The PDK used here is ASAP7 with modified .lib files: the timing, capacitance and power values were changed, while the .lef, .gds and wire RC files are unchanged. All results below are for the modified .lib, and differ from what the original PDK gives.

**src/rtl/contador_monitor_pkg.sv**
```systemverilog
// Shared definitions for the 32-bit counter and its passive monitor:
// mode encodings, monitor FSM states and the default data width.
package contador_defs;

  localparam int DEF_WIDTH = 32;

  localparam logic [1:0] MODE_UP1  = 2'b00;
  localparam logic [1:0] MODE_DN1  = 2'b01;
  localparam logic [1:0] MODE_DN3  = 2'b10;
  localparam logic [1:0] MODE_LOAD = 2'b11;

  typedef enum logic {
    ST_UNSYNC = 1'b0,
    ST_CHECK  = 1'b1
  } state_t;

endpackage

```
**src/rtl/contador_monitor_predict.sv**
```systemverilog
// Combinational prediction of the counter's next Q/rco/load from the
// previous cycle's sample; reusable by any counter scoreboard.
module contador_predict
  import contador_defs::*;
#(
  parameter int WIDTH = DEF_WIDTH
) (
  input  logic             en_p,
  input  logic [1:0]       mode_p,
  input  logic [WIDTH-1:0] q_p,
  output logic [WIDTH-1:0] exp_q,
  output logic             exp_rco,
  output logic             exp_load,
  output logic             chk_q
);

  always_comb begin
    exp_q    = q_p;
    exp_rco  = 1'b0;
    exp_load = 1'b0;
    chk_q    = 1'b1;
    if (en_p) begin
      case (mode_p)
        MODE_UP1: begin
          exp_q   = q_p + WIDTH'(1);
          exp_rco = &q_p;
        end
        MODE_DN1: begin
          exp_q   = q_p - WIDTH'(1);
          exp_rco = (q_p == '0);
        end
        MODE_DN3: begin
          exp_q   = q_p - WIDTH'(3);
          exp_rco = (q_p < WIDTH'(3));
        end
        default: begin
          // Parallel load: the loaded value is unknown to the monitor.
          chk_q    = 1'b0;
          exp_load = 1'b1;
        end
      endcase
    end
  end

endmodule

```
**src/rtl/contador_monitor.sv**
```systemverilog
// Passive checker for the 32-bit counter: predicts Q/rco/load one cycle
// ahead and flags mismatches. Define CONTADOR_MON_STICKY_EN for sticky err_*.
module contador_monitor
  import contador_defs::*;
#(
  parameter int WIDTH = DEF_WIDTH,
  parameter int CNT_W = 16
) (
  input  logic             clk,
  input  logic             reset,
  input  logic             enable,
  input  logic [1:0]       mode,
  input  logic [WIDTH-1:0] Q,
  input  logic             rco,
  input  logic             load,
  output logic             err_q,
  output logic             err_rco,
  output logic             err_load,
  output logic [CNT_W-1:0] err_count,
  output logic [CNT_W-1:0] rco_count,
  output logic             synced
);

  function automatic logic [CNT_W-1:0] sat_inc(input logic [CNT_W-1:0] v);
    return (&v) ? v : v + CNT_W'(1);
  endfunction

  state_t           state;
  logic             en_p;
  logic [1:0]       mode_p;
  logic [WIDTH-1:0] q_p;

  logic [WIDTH-1:0] exp_q;
  logic             exp_rco;
  logic             exp_load;
  logic             chk_q;
  logic             mis_q;
  logic             mis_rco;
  logic             mis_load;

  contador_predict #(.WIDTH(WIDTH)) u_predict (
    .en_p    (en_p),
    .mode_p  (mode_p),
    .q_p     (q_p),
    .exp_q   (exp_q),
    .exp_rco (exp_rco),
    .exp_load(exp_load),
    .chk_q   (chk_q)
  );

  // Case inequality so X/Z on the counter outputs reads as a mismatch.
  always_comb begin
    mis_q    = chk_q && (Q !== exp_q);
    mis_rco  = (rco !== exp_rco);
    mis_load = (load !== exp_load);
  end

  always_ff @(posedge clk or posedge reset) begin
    if (reset) begin
      state     <= ST_UNSYNC;
      en_p      <= 1'b0;
      mode_p    <= MODE_UP1;
      q_p       <= '0;
      err_q     <= 1'b0;
      err_rco   <= 1'b0;
      err_load  <= 1'b0;
      err_count <= '0;
      rco_count <= '0;
      synced    <= 1'b0;
    end else begin
      en_p   <= enable;
      mode_p <= mode;
      q_p    <= Q;
      synced <= 1'b1;
      case (state)
        ST_UNSYNC: state <= ST_CHECK;
        default: begin
          state <= ST_CHECK;
`ifdef CONTADOR_MON_STICKY_EN
          err_q    <= err_q    | mis_q;
          err_rco  <= err_rco  | mis_rco;
          err_load <= err_load | mis_load;
`else
          err_q    <= mis_q;
          err_rco  <= mis_rco;
          err_load <= mis_load;
`endif
          if (mis_q || mis_rco || mis_load)
            err_count <= sat_inc(err_count);
          if (rco === 1'b1)
            rco_count <= sat_inc(rco_count);
        end
      endcase
    end
  end

endmodule

```
**config.mk**
```make
export PLATFORM = asap7
export DESIGN_NAME = contador_monitor
export DESIGN_NICKNAME = d
export VERILOG_FILES = /design/src/rtl/contador_monitor_pkg.sv /design/src/rtl/contador_monitor_predict.sv /design/src/rtl/contador_monitor.sv
export SDC_FILE = /design/constraint.sdc
export NUM_CORES = 1
export LEC_CHECK = 0
export BUFFER_PORTS_ARGS = -buffer_cell BUFx4_ASAP7_75t_R
export CORE_MARGIN = 1.5
export CORE_UTILIZATION = 62
export CORNER = WC
export CTS_BUF_LIST = BUFx8_ASAP7_75t_R
export CTS_CLUSTER_SIZE = 25
export DETAILED_ROUTE_END_ITERATION = 8
export PLACE_DENSITY = 0.95
export SLEW_MARGIN = 15
export SYNTH_ARGS = -nofsm -noshare
export SYNTH_HDL_FRONTEND = slang
export SYNTH_SLANG_ARGS = --single-unit
export WC_NLDM_LIB_FILES = /design/modified/asap7sc7p5t_AO_RVT_SS_nldm_211120.lib /design/modified/asap7sc7p5t_INVBUF_RVT_SS_nldm_220122.lib /design/modified/asap7sc7p5t_OA_RVT_SS_nldm_211120.lib /design/modified/asap7sc7p5t_SIMPLE_RVT_SS_nldm_211120.lib /design/modified/asap7sc7p5t_SEQ_RVT_SS_nldm_220123.lib
```
**constraint.sdc**
```tcl
# times in ps, capacitances in fF
create_clock -name clk -period 828 [get_ports clk]
set_input_delay 41.4 -clock clk [delete_from_list [all_inputs] [get_ports clk]]
set_output_delay 41.4 -clock clk [all_outputs]
set_load 0.5 [all_outputs]
```
**asap7_excerpts/config.mk**
```make
# Some lines of asap7/config.mk
# The design's config.mk overrides what is set with ?=.
export DONT_USE_CELLS          = *x1p*_ASAP7* *xp*_ASAP7*
export DONT_USE_CELLS          += SDF* ICG*
export PLACE_DENSITY ?= 0.60
export MIN_ROUTING_LAYER       ?= M2
export MIN_CLK_ROUTING_LAYER   ?= M4
export MAX_ROUTING_LAYER       ?= M7
```
**asap7_excerpts/tech.lef**
```lef
# Some lines of asap7/lef/asap7_tech_1x_201209.lef
LAYER M2
  TYPE ROUTING ;
  DIRECTION HORIZONTAL ;
  WIDTH 0.018 ;
  PITCH 0.045 0.036 ;
END M2
LAYER M3
  TYPE ROUTING ;
  DIRECTION VERTICAL ;
  PITCH 0.036 ;
  WIDTH 0.018 ;
END M3
LAYER M4
  TYPE ROUTING ;
  DIRECTION HORIZONTAL ;
  PITCH 0.048 ;
  WIDTH 0.024 ;
END M4
LAYER M5
  TYPE ROUTING ;
  DIRECTION VERTICAL ;
  PITCH 0.048 ;
  WIDTH 0.024 ;
END M5
LAYER M6
  TYPE ROUTING ;
  DIRECTION HORIZONTAL ;
  PITCH 0.064 ;
  WIDTH 0.032 ;
END M6
LAYER M7
  TYPE ROUTING ;
  DIRECTION VERTICAL ;
  PITCH 0.064 ;
  WIDTH 0.032 ;
  TYPE ROUTING ;
  DIRECTION VERTICAL ;
END M7
# Some lines of asap7/lef/asap7sc7p5t_28_R_1x_220121a.lef
SITE asap7sc7p5t
  CLASS CORE ;
  SIZE 0.054 BY 0.270 ;
END asap7sc7p5t
```
**asap7_excerpts/setRC.tcl**
```tcl
# Some lines of asap7/setRC.tcl
# kohm/um and fF/um, for estimates until the routed wires are extracted.
set_layer_rc -layer M2 -resistance 4.62311E-02 -capacitance 1.84542E-01
set_layer_rc -layer M3 -resistance 3.63251E-02 -capacitance 1.53955E-01
set_layer_rc -layer M4 -resistance 2.03083E-02 -capacitance 1.89434E-01
set_layer_rc -layer M5 -resistance 1.93005E-02 -capacitance 1.71593E-01
set_layer_rc -layer M6 -resistance 1.18619E-02 -capacitance 1.76146E-01
set_layer_rc -layer M7 -resistance 1.25311E-02 -capacitance 1.47030E-01
set_wire_rc -signal -resistance 3.23151E-02 -capacitance 1.73323E-01
set_wire_rc -clock -resistance 5.13971E-02 -capacitance 1.44549E-01
```
**asap7_excerpts/modified/cells.lib**
```liberty
/* modified .lib: these are not the original PDK's values */
/* Excerpt of the modified library that the flow read. Cells: for some kinds of gate, the type with
   the most instances after synthesis. It also covers part of the worst setup path after layout.
   Some of that path's arcs have their delay table, with only the index points near the path's slews
   and loads. Where several tables fit an arc's edges, the slowest sets its delay; tables that set
   no delay on this path are left out. Further tables are examples, with their first few index
   points only. All files have the units and conditions of the first. Other cells, attributes and
   tables are omitted. */
/* /design/modified/asap7sc7p5t_AO_RVT_SS_nldm_211120.lib (modified) */
library (asap7sc7p5t_AO_RVT_SS_nldm_211120) {
  delay_model : table_lookup;
  capacitive_load_unit (1,ff);
  leakage_power_unit : "1pW";
  time_unit : "1ps";
  voltage_unit : "1V";
  nom_voltage : 0.63;
  lu_table_template (delay_template_7x7_x1) {
    variable_1 : input_net_transition;
    variable_2 : total_output_net_capacitance;
  }
  cell (AO21x1_ASAP7_75t_R) {
    area : 0.08748;
    leakage_power () {
      value : 1356.23;
    }
    pin (Y) {
      direction : output;
      function : "(A1 * A2) + (B)";
    }
    pin (A1) {
      direction : input;
      capacitance : 0.478491;
    }
    pin (A2) {
      direction : input;
      capacitance : 0.491274;
    }
    pin (B) {
      direction : input;
      capacitance : 0.492101;
    }
  }
  cell (AO22x2_ASAP7_75t_R) {
    area : 0.1458;
    pin (Y) {
      direction : output;
      function : "(A1 * A2) + (B1 * B2)";
      timing () {
        related_pin : "A1";
        timing_sense : positive_unate;
        timing_type : combinational;
        when : "(A2 * !B1 * B2)";
        cell_fall (delay_template_7x7_x1) {
          index_1 ("10, 20");
          index_2 ("11.52, 23.04");
          values ( \
            "43.8807, 61.5951", \
            "45.5008, 63.2158" \
          );
        }
      }
    }
    pin (A1) {
      direction : input;
      capacitance : 0.437876;
    }
    pin (A2) {
      direction : input;
      capacitance : 0.480613;
    }
    pin (B1) {
      direction : input;
      capacitance : 0.469015;
    }
    pin (B2) {
      direction : input;
      capacitance : 0.505465;
    }
  }
}
/* /design/modified/asap7sc7p5t_INVBUF_RVT_SS_nldm_220122.lib (modified) */
library (asap7sc7p5t_INVBUF_RVT_SS_nldm_211120) {
  lu_table_template (delay_template_7x7_x1) {
    variable_1 : input_net_transition;
    variable_2 : total_output_net_capacitance;
  }
  cell (BUFx2_ASAP7_75t_R) {
    area : 0.0729;
    leakage_power () {
      value : 2131.07;
    }
    pin (Y) {
      direction : output;
      function : "A";
    }
    pin (A) {
      direction : input;
      capacitance : 0.460915;
    }
  }
  cell (BUFx6f_ASAP7_75t_R) {
    area : 0.1458;
    pin (Y) {
      direction : output;
      function : "A";
      timing () {
        related_pin : "A";
        timing_sense : positive_unate;
        timing_type : combinational;
        cell_rise (delay_template_7x7_x1) {
          index_1 ("80, 160, 320");
          index_2 ("46.08, 92.16");
          values ( \
            "82.3621, 127.515", \
            "94.7428, 139.861", \
            "111.628, 156.687" \
          );
        }
      }
    }
    pin (A) {
      direction : input;
      capacitance : 1.01851;
    }
  }
  cell (INVx1_ASAP7_75t_R) {
    area : 0.04374;
    leakage_power () {
      value : 940.52;
    }
    pin (Y) {
      direction : output;
      function : "!A";
      timing () {
        related_pin : "A";
        timing_sense : negative_unate;
        timing_type : combinational;
        cell_rise (delay_template_7x7_x1) {
          index_1 ("5, 10, 20");
          index_2 ("0.72, 1.44, 2.88");
          values ( \
            "7.45202, 10.9675, 17.909", \
            "8.77913, 12.3188, 19.2683", \
            "11.4075, 15.0216, 21.9867" \
          );
        }
      }
    }
    pin (A) {
      direction : input;
      capacitance : 0.532465;
    }
  }
}
/* /design/modified/asap7sc7p5t_OA_RVT_SS_nldm_211120.lib (modified) */
library (asap7sc7p5t_OA_RVT_SS_nldm_211120) {
  lu_table_template (delay_template_7x7_x1) {
    variable_1 : input_net_transition;
    variable_2 : total_output_net_capacitance;
  }
  cell (OA21x2_ASAP7_75t_R) {
    area : 0.10206;
    leakage_power () {
      value : 2420.81;
    }
    pin (Y) {
      direction : output;
      function : "(A1 * B) + (A2 * B)";
      timing () {
        related_pin : "A1";
        timing_sense : positive_unate;
        timing_type : combinational;
        cell_rise (delay_template_7x7_x1) {
          index_1 ("5, 10");
          index_2 ("1.44, 2.88");
          values ( \
            "29.5934, 35.2795", \
            "31.0938, 36.7878" \
          );
        }
      }
    }
    pin (A1) {
      direction : input;
      capacitance : 0.477095;
    }
    pin (A2) {
      direction : input;
      capacitance : 0.504919;
    }
    pin (B) {
      direction : input;
      capacitance : 0.494395;
    }
  }
}
/* /design/modified/asap7sc7p5t_SIMPLE_RVT_SS_nldm_211120.lib (modified) */
library (asap7sc7p5t_SIMPLE_RVT_SS_nldm_211120) {
  lu_table_template (delay_template_7x7_x1) {
    variable_1 : input_net_transition;
    variable_2 : total_output_net_capacitance;
  }
  power_lut_template (power_template_7x7_x1) {
    variable_1 : input_transition_time;
    variable_2 : total_output_net_capacitance;
  }
  cell (AND2x2_ASAP7_75t_R) {
    area : 0.08748;
    pin (Y) {
      direction : output;
      function : "(A * B)";
      timing () {
        related_pin : "B";
        timing_sense : positive_unate;
        timing_type : combinational;
        cell_fall (delay_template_7x7_x1) {
          index_1 ("40, 80, 160");
          index_2 ("5.76, 11.52, 23.04");
          values ( \
            "34.1839, 43.4225, 61.46", \
            "41.7917, 51.1441, 69.1091", \
            "52.1198, 61.7193, 79.7408" \
          );
        }
      }
    }
    pin (A) {
      direction : input;
      capacitance : 0.438546;
    }
    pin (B) {
      direction : input;
      capacitance : 0.48058;
    }
  }
  cell (AND4x1_ASAP7_75t_R) {
    area : 0.10206;
    leakage_power () {
      value : 2310.28;
    }
    pin (Y) {
      direction : output;
      function : "(A * B * C * D)";
      internal_power () {
        related_pin : "D";
        rise_power (power_template_7x7_x1) {
          index_1 ("5, 10, 20");
          index_2 ("0.72, 1.44, 2.88");
          values ( \
            "0.0753747, 0.0774608, 0.0801761", \
            "0.0736745, 0.075564, 0.0783245", \
            "0.0711223, 0.0730413, 0.0757122" \
          );
        }
      }
    }
    pin (A) {
      direction : input;
      capacitance : 0.542;
    }
    pin (B) {
      direction : input;
      capacitance : 0.500722;
    }
    pin (C) {
      direction : input;
      capacitance : 0.497163;
    }
    pin (D) {
      direction : input;
      capacitance : 0.515951;
    }
  }
  cell (NAND2x1_ASAP7_75t_R) {
    area : 0.08748;
    leakage_power () {
      value : 795.522;
    }
    pin (Y) {
      direction : output;
      function : "(!A) + (!B)";
      timing () {
        related_pin : "A";
        timing_sense : negative_unate;
        timing_type : combinational;
        cell_rise (delay_template_7x7_x1) {
          index_1 ("5, 10, 20");
          index_2 ("0.72, 1.44");
          values ( \
            "11.6241, 15.3099", \
            "12.9009, 16.6184", \
            "15.6481, 19.343" \
          );
        }
      }
    }
    pin (A) {
      direction : input;
      capacitance : 0.989642;
    }
    pin (B) {
      direction : input;
      capacitance : 0.989155;
    }
  }
  cell (NOR2x1_ASAP7_75t_R) {
    area : 0.08748;
    leakage_power () {
      value : 1460.73;
    }
    pin (Y) {
      direction : output;
      function : "(!A * !B)";
      timing () {
        related_pin : "A";
        timing_sense : negative_unate;
        timing_type : combinational;
        cell_fall (delay_template_7x7_x1) {
          index_1 ("160, 320");
          index_2 ("2.88, 5.76");
          values ( \
            "50.7034, 67.0978", \
            "70.6257, 93.3769" \
          );
        }
      }
    }
    pin (A) {
      direction : input;
      capacitance : 0.902597;
    }
    pin (B) {
      direction : input;
      capacitance : 0.917428;
    }
  }
  cell (OR3x1_ASAP7_75t_R) {
    area : 0.08748;
    leakage_power () {
      value : 1946.82;
    }
    pin (Y) {
      direction : output;
      function : "(A) + (B) + (C)";
    }
    pin (A) {
      direction : input;
      capacitance : 0.626064;
    }
    pin (B) {
      direction : input;
      capacitance : 0.582429;
    }
    pin (C) {
      direction : input;
      capacitance : 0.583023;
    }
  }
  cell (OR4x1_ASAP7_75t_R) {
    area : 0.10206;
    pin (Y) {
      direction : output;
      function : "(A) + (B) + (C) + (D)";
      timing () {
        related_pin : "C";
        timing_sense : positive_unate;
        timing_type : combinational;
        cell_fall (delay_template_7x7_x1) {
          index_1 ("10, 20, 40");
          index_2 ("0.72, 1.44");
          values ( \
            "39.7822, 44.2021", \
            "41.0904, 45.5053", \
            "43.5105, 47.9219" \
          );
        }
      }
    }
    pin (A) {
      direction : input;
      capacitance : 0.631546;
    }
    pin (B) {
      direction : input;
      capacitance : 0.581263;
    }
    pin (C) {
      direction : input;
      capacitance : 0.576672;
    }
    pin (D) {
      direction : input;
      capacitance : 0.598438;
    }
  }
  cell (TIEHIx1_ASAP7_75t_R) {
    area : 0.04374;
    leakage_power () {
      value : 0.970527;
    }
    pin (H) {
      direction : output;
      function : "1";
    }
  }
  cell (XNOR2x2_ASAP7_75t_R) {
    area : 0.16038;
    leakage_power () {
      value : 4231.15;
    }
    pin (Y) {
      direction : output;
      function : "(A * B) + (!A * !B)";
      internal_power () {
        related_pin : "B";
        when : "!A";
        rise_power (power_template_7x7_x1) {
          index_1 ("5, 10");
          index_2 ("1.44, 2.88");
          values ( \
            "0.387133, 0.392656", \
            "0.38359, 0.388997" \
          );
        }
      }
    }
    pin (A) {
      direction : input;
      capacitance : 0.730775;
    }
    pin (B) {
      direction : input;
      capacitance : 0.695621;
    }
  }
  cell (XOR2x2_ASAP7_75t_R) {
    area : 0.16038;
    pin (Y) {
      direction : output;
      function : "(A * !B) + (!A * B)";
      timing () {
        related_pin : "B";
        timing_sense : positive_unate;
        timing_type : combinational;
        when : "!A";
        cell_fall (delay_template_7x7_x1) {
          index_1 ("5, 10, 20");
          index_2 ("1.44, 2.88");
          values ( \
            "33.6572, 38.3263", \
            "34.7843, 39.4603", \
            "36.7851, 41.4619" \
          );
        }
      }
    }
    pin (A) {
      direction : input;
      capacitance : 0.686277;
    }
    pin (B) {
      direction : input;
      capacitance : 0.729936;
    }
  }
}
/* /design/modified/asap7sc7p5t_SEQ_RVT_SS_nldm_220123.lib (modified) */
library (asap7sc7p5t_SEQ_RVT_SS_nldm_220123) {
  lu_table_template (delay_template_7x7) {
    variable_1 : input_net_transition;
    variable_2 : total_output_net_capacitance;
  }
  power_lut_template (passive_power_template_7x1) {
    variable_1 : input_transition_time;
  }
  cell (DFFASRHQNx1_ASAP7_75t_R) {
    area : 0.37908;
    leakage_power () {
      value : 4404.83;
    }
    pin (QN) {
      direction : output;
      function : "IQN";
      timing () {
        related_pin : "CLK";
        timing_sense : non_unate;
        timing_type : rising_edge;
        cell_rise (delay_template_7x7) {
          index_1 ("10, 20, 40");
          index_2 ("2.88, 5.76, 11.52");
          values ( \
            "75.1467, 92.1052, 121.59", \
            "77.9798, 94.9384, 124.42", \
            "83.2382, 100.203, 129.732" \
          );
        }
      }
    }
    pin (CLK) {
      direction : input;
      capacitance : 0.351525;
      internal_power () {
        when : "(!D * !RESETN * !SETN * !QN)";
        rise_power (passive_power_template_7x1) {
          index_1 ("5, 10, 20");
          values ( \
            "0.15071, 0.149594, 0.147826" \
          );
        }
      }
    }
    pin (D) {
      direction : input;
      capacitance : 0.427527;
    }
    pin (RESETN) {
      direction : input;
      capacitance : 0.57026;
    }
    pin (SETN) {
      direction : input;
      capacitance : 0.831392;
    }
    ff (IQN,IQNN) {
      clear : "!SETN";
      clocked_on : "CLK";
      next_state : "!D";
      preset : "!RESETN";
    }
  }
}
```
Results with the modified .lib:
=== Yosys cells after proc, flatten, opt, wreduce, memory -nomap -nowiden ===
Index checks and enable logic that the tools add are counted.

* Logic and storage cells: 42
* Flip-flop bits (word level): 71
* Bits of input ports: 39
* Output and inout port bits: 36

* Bitwise operators: 2
* Add/sub/neg operators: 5
* Eq/ne operators: 6
* Multiplexer cells: 8
* Reductions and logical operators: 11
* Magnitude comparators: 1

{| class="wikitable"
|+ Operator list
! operator !! number
|-
| $pmux 32 s3 || 1
|-
| $add 16x1->16 const B || 2
|-
| $add 32x1->32 const B || 1
|-
| $logic_not 32->1 || 1
|-
| $lt 32x2->1 const B || 1
|-
| $mux 32 || 1
|-
| $nex 32x32->1 || 1
|-
| $reduce_and 16->1 || 2
|-
| $reduce_and 32->1 || 1
|-
| $sub 32x1->32 const B || 1
|-
| $sub 32x2->32 const B || 1
|-
| $reduce_and 3->1 || 2
|-
| $mux 1 || 5
|-
| $pmux 1 s3 || 1
|-
| $reduce_or 3->1 || 1
|-
| $eq 2x1->1 const B || 1
|-
| $eq 2x2->1 const B || 1
|-
| $logic_not 2->1 || 1
|-
| $logic_or 1x1->1 || 2
|-
| $nex 1x1->1 || 2
|-
| $not 1->1 || 2
|-
| $eqx 1x1->1 const B || 1
|-
| $logic_and 1x1->1 || 1
|}

=== Logic depth before layout (Yosys ltp) ===
* Word-level depth: 8
* Depth in mapped cells: 17
* Gate-level depth less buffers: 13

=== Hierarchy ===
Synthesis repeated with hierarchy kept, for this count alone.

* Cells, all modules: 832
* Area, all modules: 103.314 um^2

{| class="wikitable"
|+ By module, submodules not included
! module !! instances !! area an instance (um^2) !! sequential area each (um^2) !! cells an instance
|-
| contador_predict || 1 || 55.929 || 0.000 || 548
|-
| contador_monitor || 1 || 47.385 || 26.915 || 284
|}

=== Worst setup path before layout ===
No wires, ideal clock.

* Path type: register -> register
* Start point: reg mode_p[1]
* End point: reg err_count[9]
* Data required time: 800.2 ps
* Setup time: 27.8 ps
* Clock period less this slack: 632.7 ps
* Path buffers: 3
* Data arrival time: 604.8 ps
* Setup slack: 195.3 ps
* Cell stages (with the launch flop): 16
* Cells stage by stage: DFFASRHQNx1 > BUFx3 > BUFx3 > AO21x1 > AND4x1 > OA31x2 > XNOR2x2 > AO32x1 > AO21x1 > OR5x1 > OR5x1 > OR4x1 > AO22x2 > BUFx12f > AND2x2 > XNOR2x1

* Word-level cells in the longest chain between the ends: 8
* Elaborated cells on any way between the ends: 19
* Classes of those cells: eq/ne: 5; mux: 8; reduce/logical: 6

{| class="wikitable"
|+ Ends and longest elaborated chain
! item !! line !! RTL
|-
| start: declaration || contador_monitor.sv:30 || <nowiki>logic [1:0] mode_p;</nowiki>
|-
| start signal: assignment || contador_monitor.sv:72 || <nowiki>mode_p <= mode;</nowiki>
|-
| $eq 2x2->1, or another cell as far along || contador_monitor_predict.sv:23 || <nowiki>case (mode_p)</nowiki>
|-
| $pmux 32 s3 or $reduce_or 3->1 (tied branches) || -- ||
|-
| $mux 32 or $mux 1 (tied branches) || contador_monitor_predict.sv:22, contador_monitor_predict.sv:23 ||
|-
| $nex 32x32->1 or $mux 1 (tied branches) || contador_monitor.sv:53, contador_monitor_predict.sv:22 ||
|-
| $logic_and 1x1->1 || contador_monitor.sv:53 || <nowiki>mis_q = chk_q && (Q !== exp_q);</nowiki>
|-
| $logic_or 1x1->1 || contador_monitor.sv:88 || <nowiki>if (mis_q || mis_rco || mis_load)</nowiki>
|-
| $logic_or 1x1->1 * || contador_monitor.sv:88 ||
|-
| $reduce_and 3->1 (no source line) * || -- ||
|-
| end signal: assignment || contador_monitor.sv:89 || <nowiki>err_count <= sat_inc(err_count);</nowiki>
|-
| end: declaration || contador_monitor.sv:19 || <nowiki>output logic [CNT_W-1:0] err_count,</nowiki>
|}

Mark *: on every way between the ends. The rest lies on a longest branch, timed or not.
A chain may end at the register's enable or synchronous reset.

=== Final worst setup path ===
* Start point: reg mode_p[1]
* End point: reg err_count[4]

The elaborated chain is that of the path after synthesis.

=== Cells and area after synthesis, for the excerpt's cell types ===
{| class="wikitable"
|+ Instances and area
! library cell !! number !! total area (um^2)
|-
| INVx1 || 81 || 3.543
|-
| DFFASRHQNx1 || 71 || 26.915
|-
| BUFx2 || 57 || 4.155
|-
| XNOR2x2 || 53 || 8.500
|-
| OR3x1 || 53 || 4.636
|-
| AND4x1 || 48 || 4.899
|-
| AO21x1 || 44 || 3.849
|-
| NAND2x1 || 38 || 3.324
|-
| NOR2x1 || 38 || 3.324
|-
| OA21x2 || 31 || 3.164
|-
| AND2x2 || 30 || 2.624
|-
| OR4x1 || 26 || 2.654
|-
| XOR2x2 || 12 || 1.925
|-
| BUFx6f || 4 || 0.583
|-
| AO22x2 || 1 || 0.146
|-
| TIEHIx1 || 1 || 0.044
|-
| types not in the excerpt (33) || 311 || 41.947
|-
| all cells || 899 || 116.232
|}

=== Worst setup path after layout, arc by arc ===
With extracted wires. A load is pins plus wire; the timer also models wire resistance, so a delay can differ from the table's value at that load.

* Path type: register -> register
* Launch clock arrival: 69.7 ps

{| class="wikitable"
|+ Arcs
! library cell !! pins !! transitions !! input wire delay (ps) !! input slew (ps) !! fanout !! output load (fF) !! arc delay (ps) !! arrival at the output (ps)
|-
| DFFASRHQNx1 || CLK->QN || rise->rise || 0.0 || 21.3 || 7 || 7.00 || 101.4 || 171.1
|-
| BUFx6f || A->Y || rise->rise || 0.6 || 92.0 || 71 || 64.36 || 76.8 || 248.4
|-
| NOR2x1 || A->Y || rise->fall || 46.7 || 212.4 || 4 || 3.08 || 58.4 || 353.5
|-
| AND2x2 || B->Y || fall->fall || 0.4 || 60.7 || 13 || 11.56 || 45.2 || 399.1
|-
| AND4x1 || D->Y || fall->fall || 5.2 || 48.5 || 1 || 0.60 || 23.6 || 427.9
|-
| AO21x1 || B->Y || fall->fall || 0.0 || 8.4 || 1 || 0.50 || 19.0 || 447.0
|-
| AO221x1 || A2->Y || fall->fall || 0.0 || 8.0 || 1 || 1.43 || 31.4 || 478.4
|-
| XOR2x2 || B->Y || fall->fall || 0.2 || 16.4 || 1 || 0.62 || 33.4 || 512.0
|-
| OR5x1 || E->Y || fall->fall || 0.0 || 12.2 || 1 || 1.70 || 56.9 || 568.9
|-
| OR5x1 || A->Y || fall->fall || 0.3 || 26.2 || 1 || 0.92 || 44.8 || 614.0
|-
| OR5x1 || B->Y || fall->fall || 0.2 || 19.6 || 1 || 0.92 || 47.5 || 661.6
|-
| OR4x1 || C->Y || fall->fall || 0.1 || 19.5 || 2 || 1.13 || 43.5 || 705.2
|-
| AO22x2 || A1->Y || fall->fall || 0.1 || 18.6 || 16 || 12.97 || 45.4 || 750.8
|-
| AND4x1 || D->Y || fall->fall || 4.4 || 51.8 || 1 || 0.84 || 25.0 || 780.2
|-
| XNOR2x2 || B->Y || fall->rise || 0.1 || 9.5 || 1 || 0.73 || 34.5 || 814.8
|}

* Data arrival time: 814.8 ps
* Data required time: 873.7 ps
* Setup slack: 58.9 ps

Results with the modified .lib:
==> metrics list <==
- Chain of cells forming the critical path: BUFx6f, NOR2x1, AND2x2, AND4x1, AO21x1, AO221x1, XOR2x2, OR5x1, OR5x1, OR5x1, OR4x1, AO22x2, AND4x1, XNOR2x2
- Summed over all nets, the half-perimeter wirelength after detailed placement is 2270 um.
- TritonCTS built the clock tree.
* Max rail drop VDD: 0.894 mV
* Slew margin rel.: 33.6%
- Measured in cells, the most critical reg-to-reg path has a length of 14.
- The setup path with the least slack is of type flop to flop.
- The via count of the first global-routing pass was 9,061.
- Area leader, netlist: DFFASRHQNx1_ASAP7_75t_R
- Iteration count of the initial detailed-routing pass: 4
* Worst-case setup slack after placement: 96.9 ps
* Slew at the pin with the worst max-slew slack: 212 ps
- The die covers 279 sq um.
- After detailed routing, the number of remaining DRC violations is 0.
- The run finished with clean final reports.
- Endpoint kind of the worst setup timing path: flop
- Layout cell share with drive strength beyond 1: 35.3%
- Lkg Pwr: 1.56 uW
* Final Max Tran Viols: 0
- The library cells used most frequently in the layout, excluding fill and tap cells, are INVx1_ASAP7_75t_R, BUFx4_ASAP7_75t_R, TIEHIx1_ASAP7_75t_R.
* Sequential-to-total area share from yosys stat: 23.2%
* Final Wtd Congestion: 0.671
- Across the whole layout, storage elements account for 26.9 sq um.
- Power spread over the standard cell area amounts to 1990 mW/mm^2.
- Top area cells in the synthesized netlist: DFFASRHQNx1_ASAP7_75t_R, XNOR2x2_ASAP7_75t_R, AO211x2_ASAP7_75t_R, AND4x1_ASAP7_75t_R, OR3x1_ASAP7_75t_R
* Final period utilization: 92.9%
- Flop and latch count out of synthesis: 71
- Worst-path cell with the longest stage delay: DFFASRHQNx1_ASAP7_75t_R
- The most critical setup path has its endpoint at err_count[4].
* Clock skew: 4.38 ps
- Core area: 184 sq um
* Overflow after GRT: 0
- The worst setup path is launched from a flop.
- The initial utilization of the core area, before any placement, comes to 63.0%.
- Via density per instance: 8.80
- Number of antenna diodes: 0
- After technology mapping, the gate count stands at 899.
- Setup repair after global routing missed its margin: false
- The clock tree synthesis step divided the H-tree into 3 levels.
- The synthesized netlist contains 49 unique library cells.
- Reg-to-reg setup timing slack: 59 ps
* Global-route wire length before repair: 4780 um
- In this run the critical register-to-register path is captured at err_count[4].
- Clock-pin slew was measured on the worst setup and hold paths at 21 ps.
- During placement, the flow inserted port buffers numbering 74.
* Worst endpoint data arrival time: 815 ps
- Critical Path RT: 874 ps
* Period minus WS final: 769 ps
* Height of the die: 16.7 um
- Counting flops with an async set or reset pin after synthesis yields a share of 100%.
- In the final timing run, aggregate negative setup slack is 0 ps.
* Slack of the critical path: 58.9 ps
- Largest fanout on the critical path: 71
- CTS buffer count: 9
- Post-synth top area share: 23.2%
- The filler cells instantiated in the layout total 770.
* Std-Cell Rows: 50
- The worst register-to-register path begins at mode_p[1].
* Count of routing violations after the opening detailed-route iteration: 397
- The count of nets left with antenna violations once routing finished came out at 0.
* Highest clock rate: 1300 MHz
- Warnings from Yosys: 1
- Measured along the x axis, the die boundary spans 16.7 um.
- Maximum single-stage delay on the critical path: 101 ps
- Area delta synth->final: 13.0%
- The tree built by TritonCTS fans out to 71 sinks.
- GRT Util Overall: 13.2%
- The synthesized netlist occupies a cell area of 116 sq um.
- Area of the multi-input gates: 79.3 sq um
- The most critical setup path has its startpoint at mode_p[1].
- Entering global routing, the biggest net connects 72 pins.
- The final route contains 10,100 vias.
* Number of top-level pins: 75
- Leaving out fill and tap cells, the most frequent cell in the layout is INVx1_ASAP7_75t_R.
- For the worst-skew pair, the clock arrives at the later sink with an insertion delay of 70 ps.
* Maximum count of clock buffers along a single path: 2
- The number of setup buffers added after CTS is 0.
- In the final design database the tool counted 1,085 nets.
- Total setup violations reported at the end of the flow: 0
- Total wire length after detailed routing: 3150 um
- Final Hold Viols: 0
- Cell at the root of the clock tree: BUFx8_ASAP7_75t_R
* Critical Path Most Common Cell: OR5x1_ASAP7_75t_R
- Mean post-synth cell area: 0.129 sq um
* Class of the tightest hold or removal check: input port to asynchronous set/reset pin
- Top flip-flop cell by instance count after synthesis: DFFASRHQNx1_ASAP7_75t_R
* Max-Cap Viols: 0
- Wire per inst: 2.73 um
repair_timing:
item / 4_1_cts / 5_1_grt
gates resized for setup: 0 / 0
hold buffers: 35 / 0
endpoints found under the hold margin: 35 / 0
through the flow:
step                      cell area (sq um)  total power (uW)  cells  utilization, %  hold WS [ps]
after floorplan                         119               160    970               -          27.1
after global routing                    131               270   1151            71.2         0.525
after CTS                               131               259   1151            71.2          2.53
after global placement                  127               193   1100            68.6          60.1
after detailed placement                127               196   1100            68.6          60.1
final                                   131               262   1151            71.2          2.50
worst min path at each step:
stage	slack [ps]	start	cells past startpoint	end
after floorplan	27	enable	0	en_p
after global placement	60	enable	1	en_p
after detailed placement	60	enable	1	en_p
after CTS	3	reset	2	err_count[0]
after global routing	0.5	reset	2	q_p[15]
final	2	reset	2	err_count[0]
flip-flops by register name, summed over array words and instances, names as in the netlist:
name       cells
err_count     16
mode_p         2
rco_count     16
err_rco        1
err_q          1
q_p           32
en_p           1
err_load       1
state          1
routing by layer:
metal,GRT usage [%],part of all wire (%),wire (um)
M7,0.244,0.16,5
M6,0.267,0.25,8
M5,4.45,5.4,170
M4,4.41,17,537
M3,27.3,49,1530
M2,27.8,28,895
final cells by class:
type	count	area share, %
clock buffers	10	1.33
clock inverters	6	0.322
inverters	84	2.85
multi-input cells	668	60.4
flip-flops and latches	71	20.5
well taps	100	2.22
tie cells	72	2.40
repair buffers	140	9.94
logic make-up after synthesis:
group,after synthesis,synth area share [%]
DFF,71,23.2
other,1,0.0376
buffers and inverters,159,8.54
and+or+nand+nor,352,29.5
AOI/OAI and AO/OA,236,27.6
xor gates and xnor gates,80,11.2
where the power goes:
| part | internal, uW | leakage (uW) | switching, uW |
|---|---|---|---|
| Sequential | 61.2 | 0.196 | 16.4 |
| Combinational | 65.0 | 1.32 | 56.3 |
| Clock | 33.6 | 0.0453 | 27.5 |
critical path, delay by kind of cell (launching register included):
kind            cells  cell delay, ps
compound gates      3              96
xor+xnor            2              68
buf+inv             1              77
flops               1             101
simple gates        8             345
cells in the mapped netlist, drive strengths merged, types with 3 or more instances:
| library cell | number |
|---|---|
| INV | 84 |
| BUF | 75 |
| DFFASRHQN | 71 |
| XNOR2 | 68 |
| OR3 | 53 |
| AND4 | 49 |
| AO21 | 44 |
| AND3 | 43 |
| NAND2 | 38 |
| NOR2 | 38 |
| AND2 | 31 |
| OA21 | 31 |
| OR4 | 26 |
| AO211 | 22 |
| AOI21 | 22 |
| OAI21 | 22 |
| OR2 | 22 |
| AND5 | 17 |
| OR5 | 17 |
| AOI211 | 16 |
| NAND3 | 15 |
| OA211 | 14 |
| XOR2 | 12 |
| AO221 | 11 |
| AO22 | 11 |
| OA31 | 8 |
| OAI22 | 6 |
| AO32 | 5 |
| AOI22 | 4 |
| OA222 | 4 |
| OA22 | 4 |
| AO222 | 3 |
| AOI221 | 3 |
| NOR3 | 3 |
| OA33 | 3 |
Power figures use the tool's default switching activity.
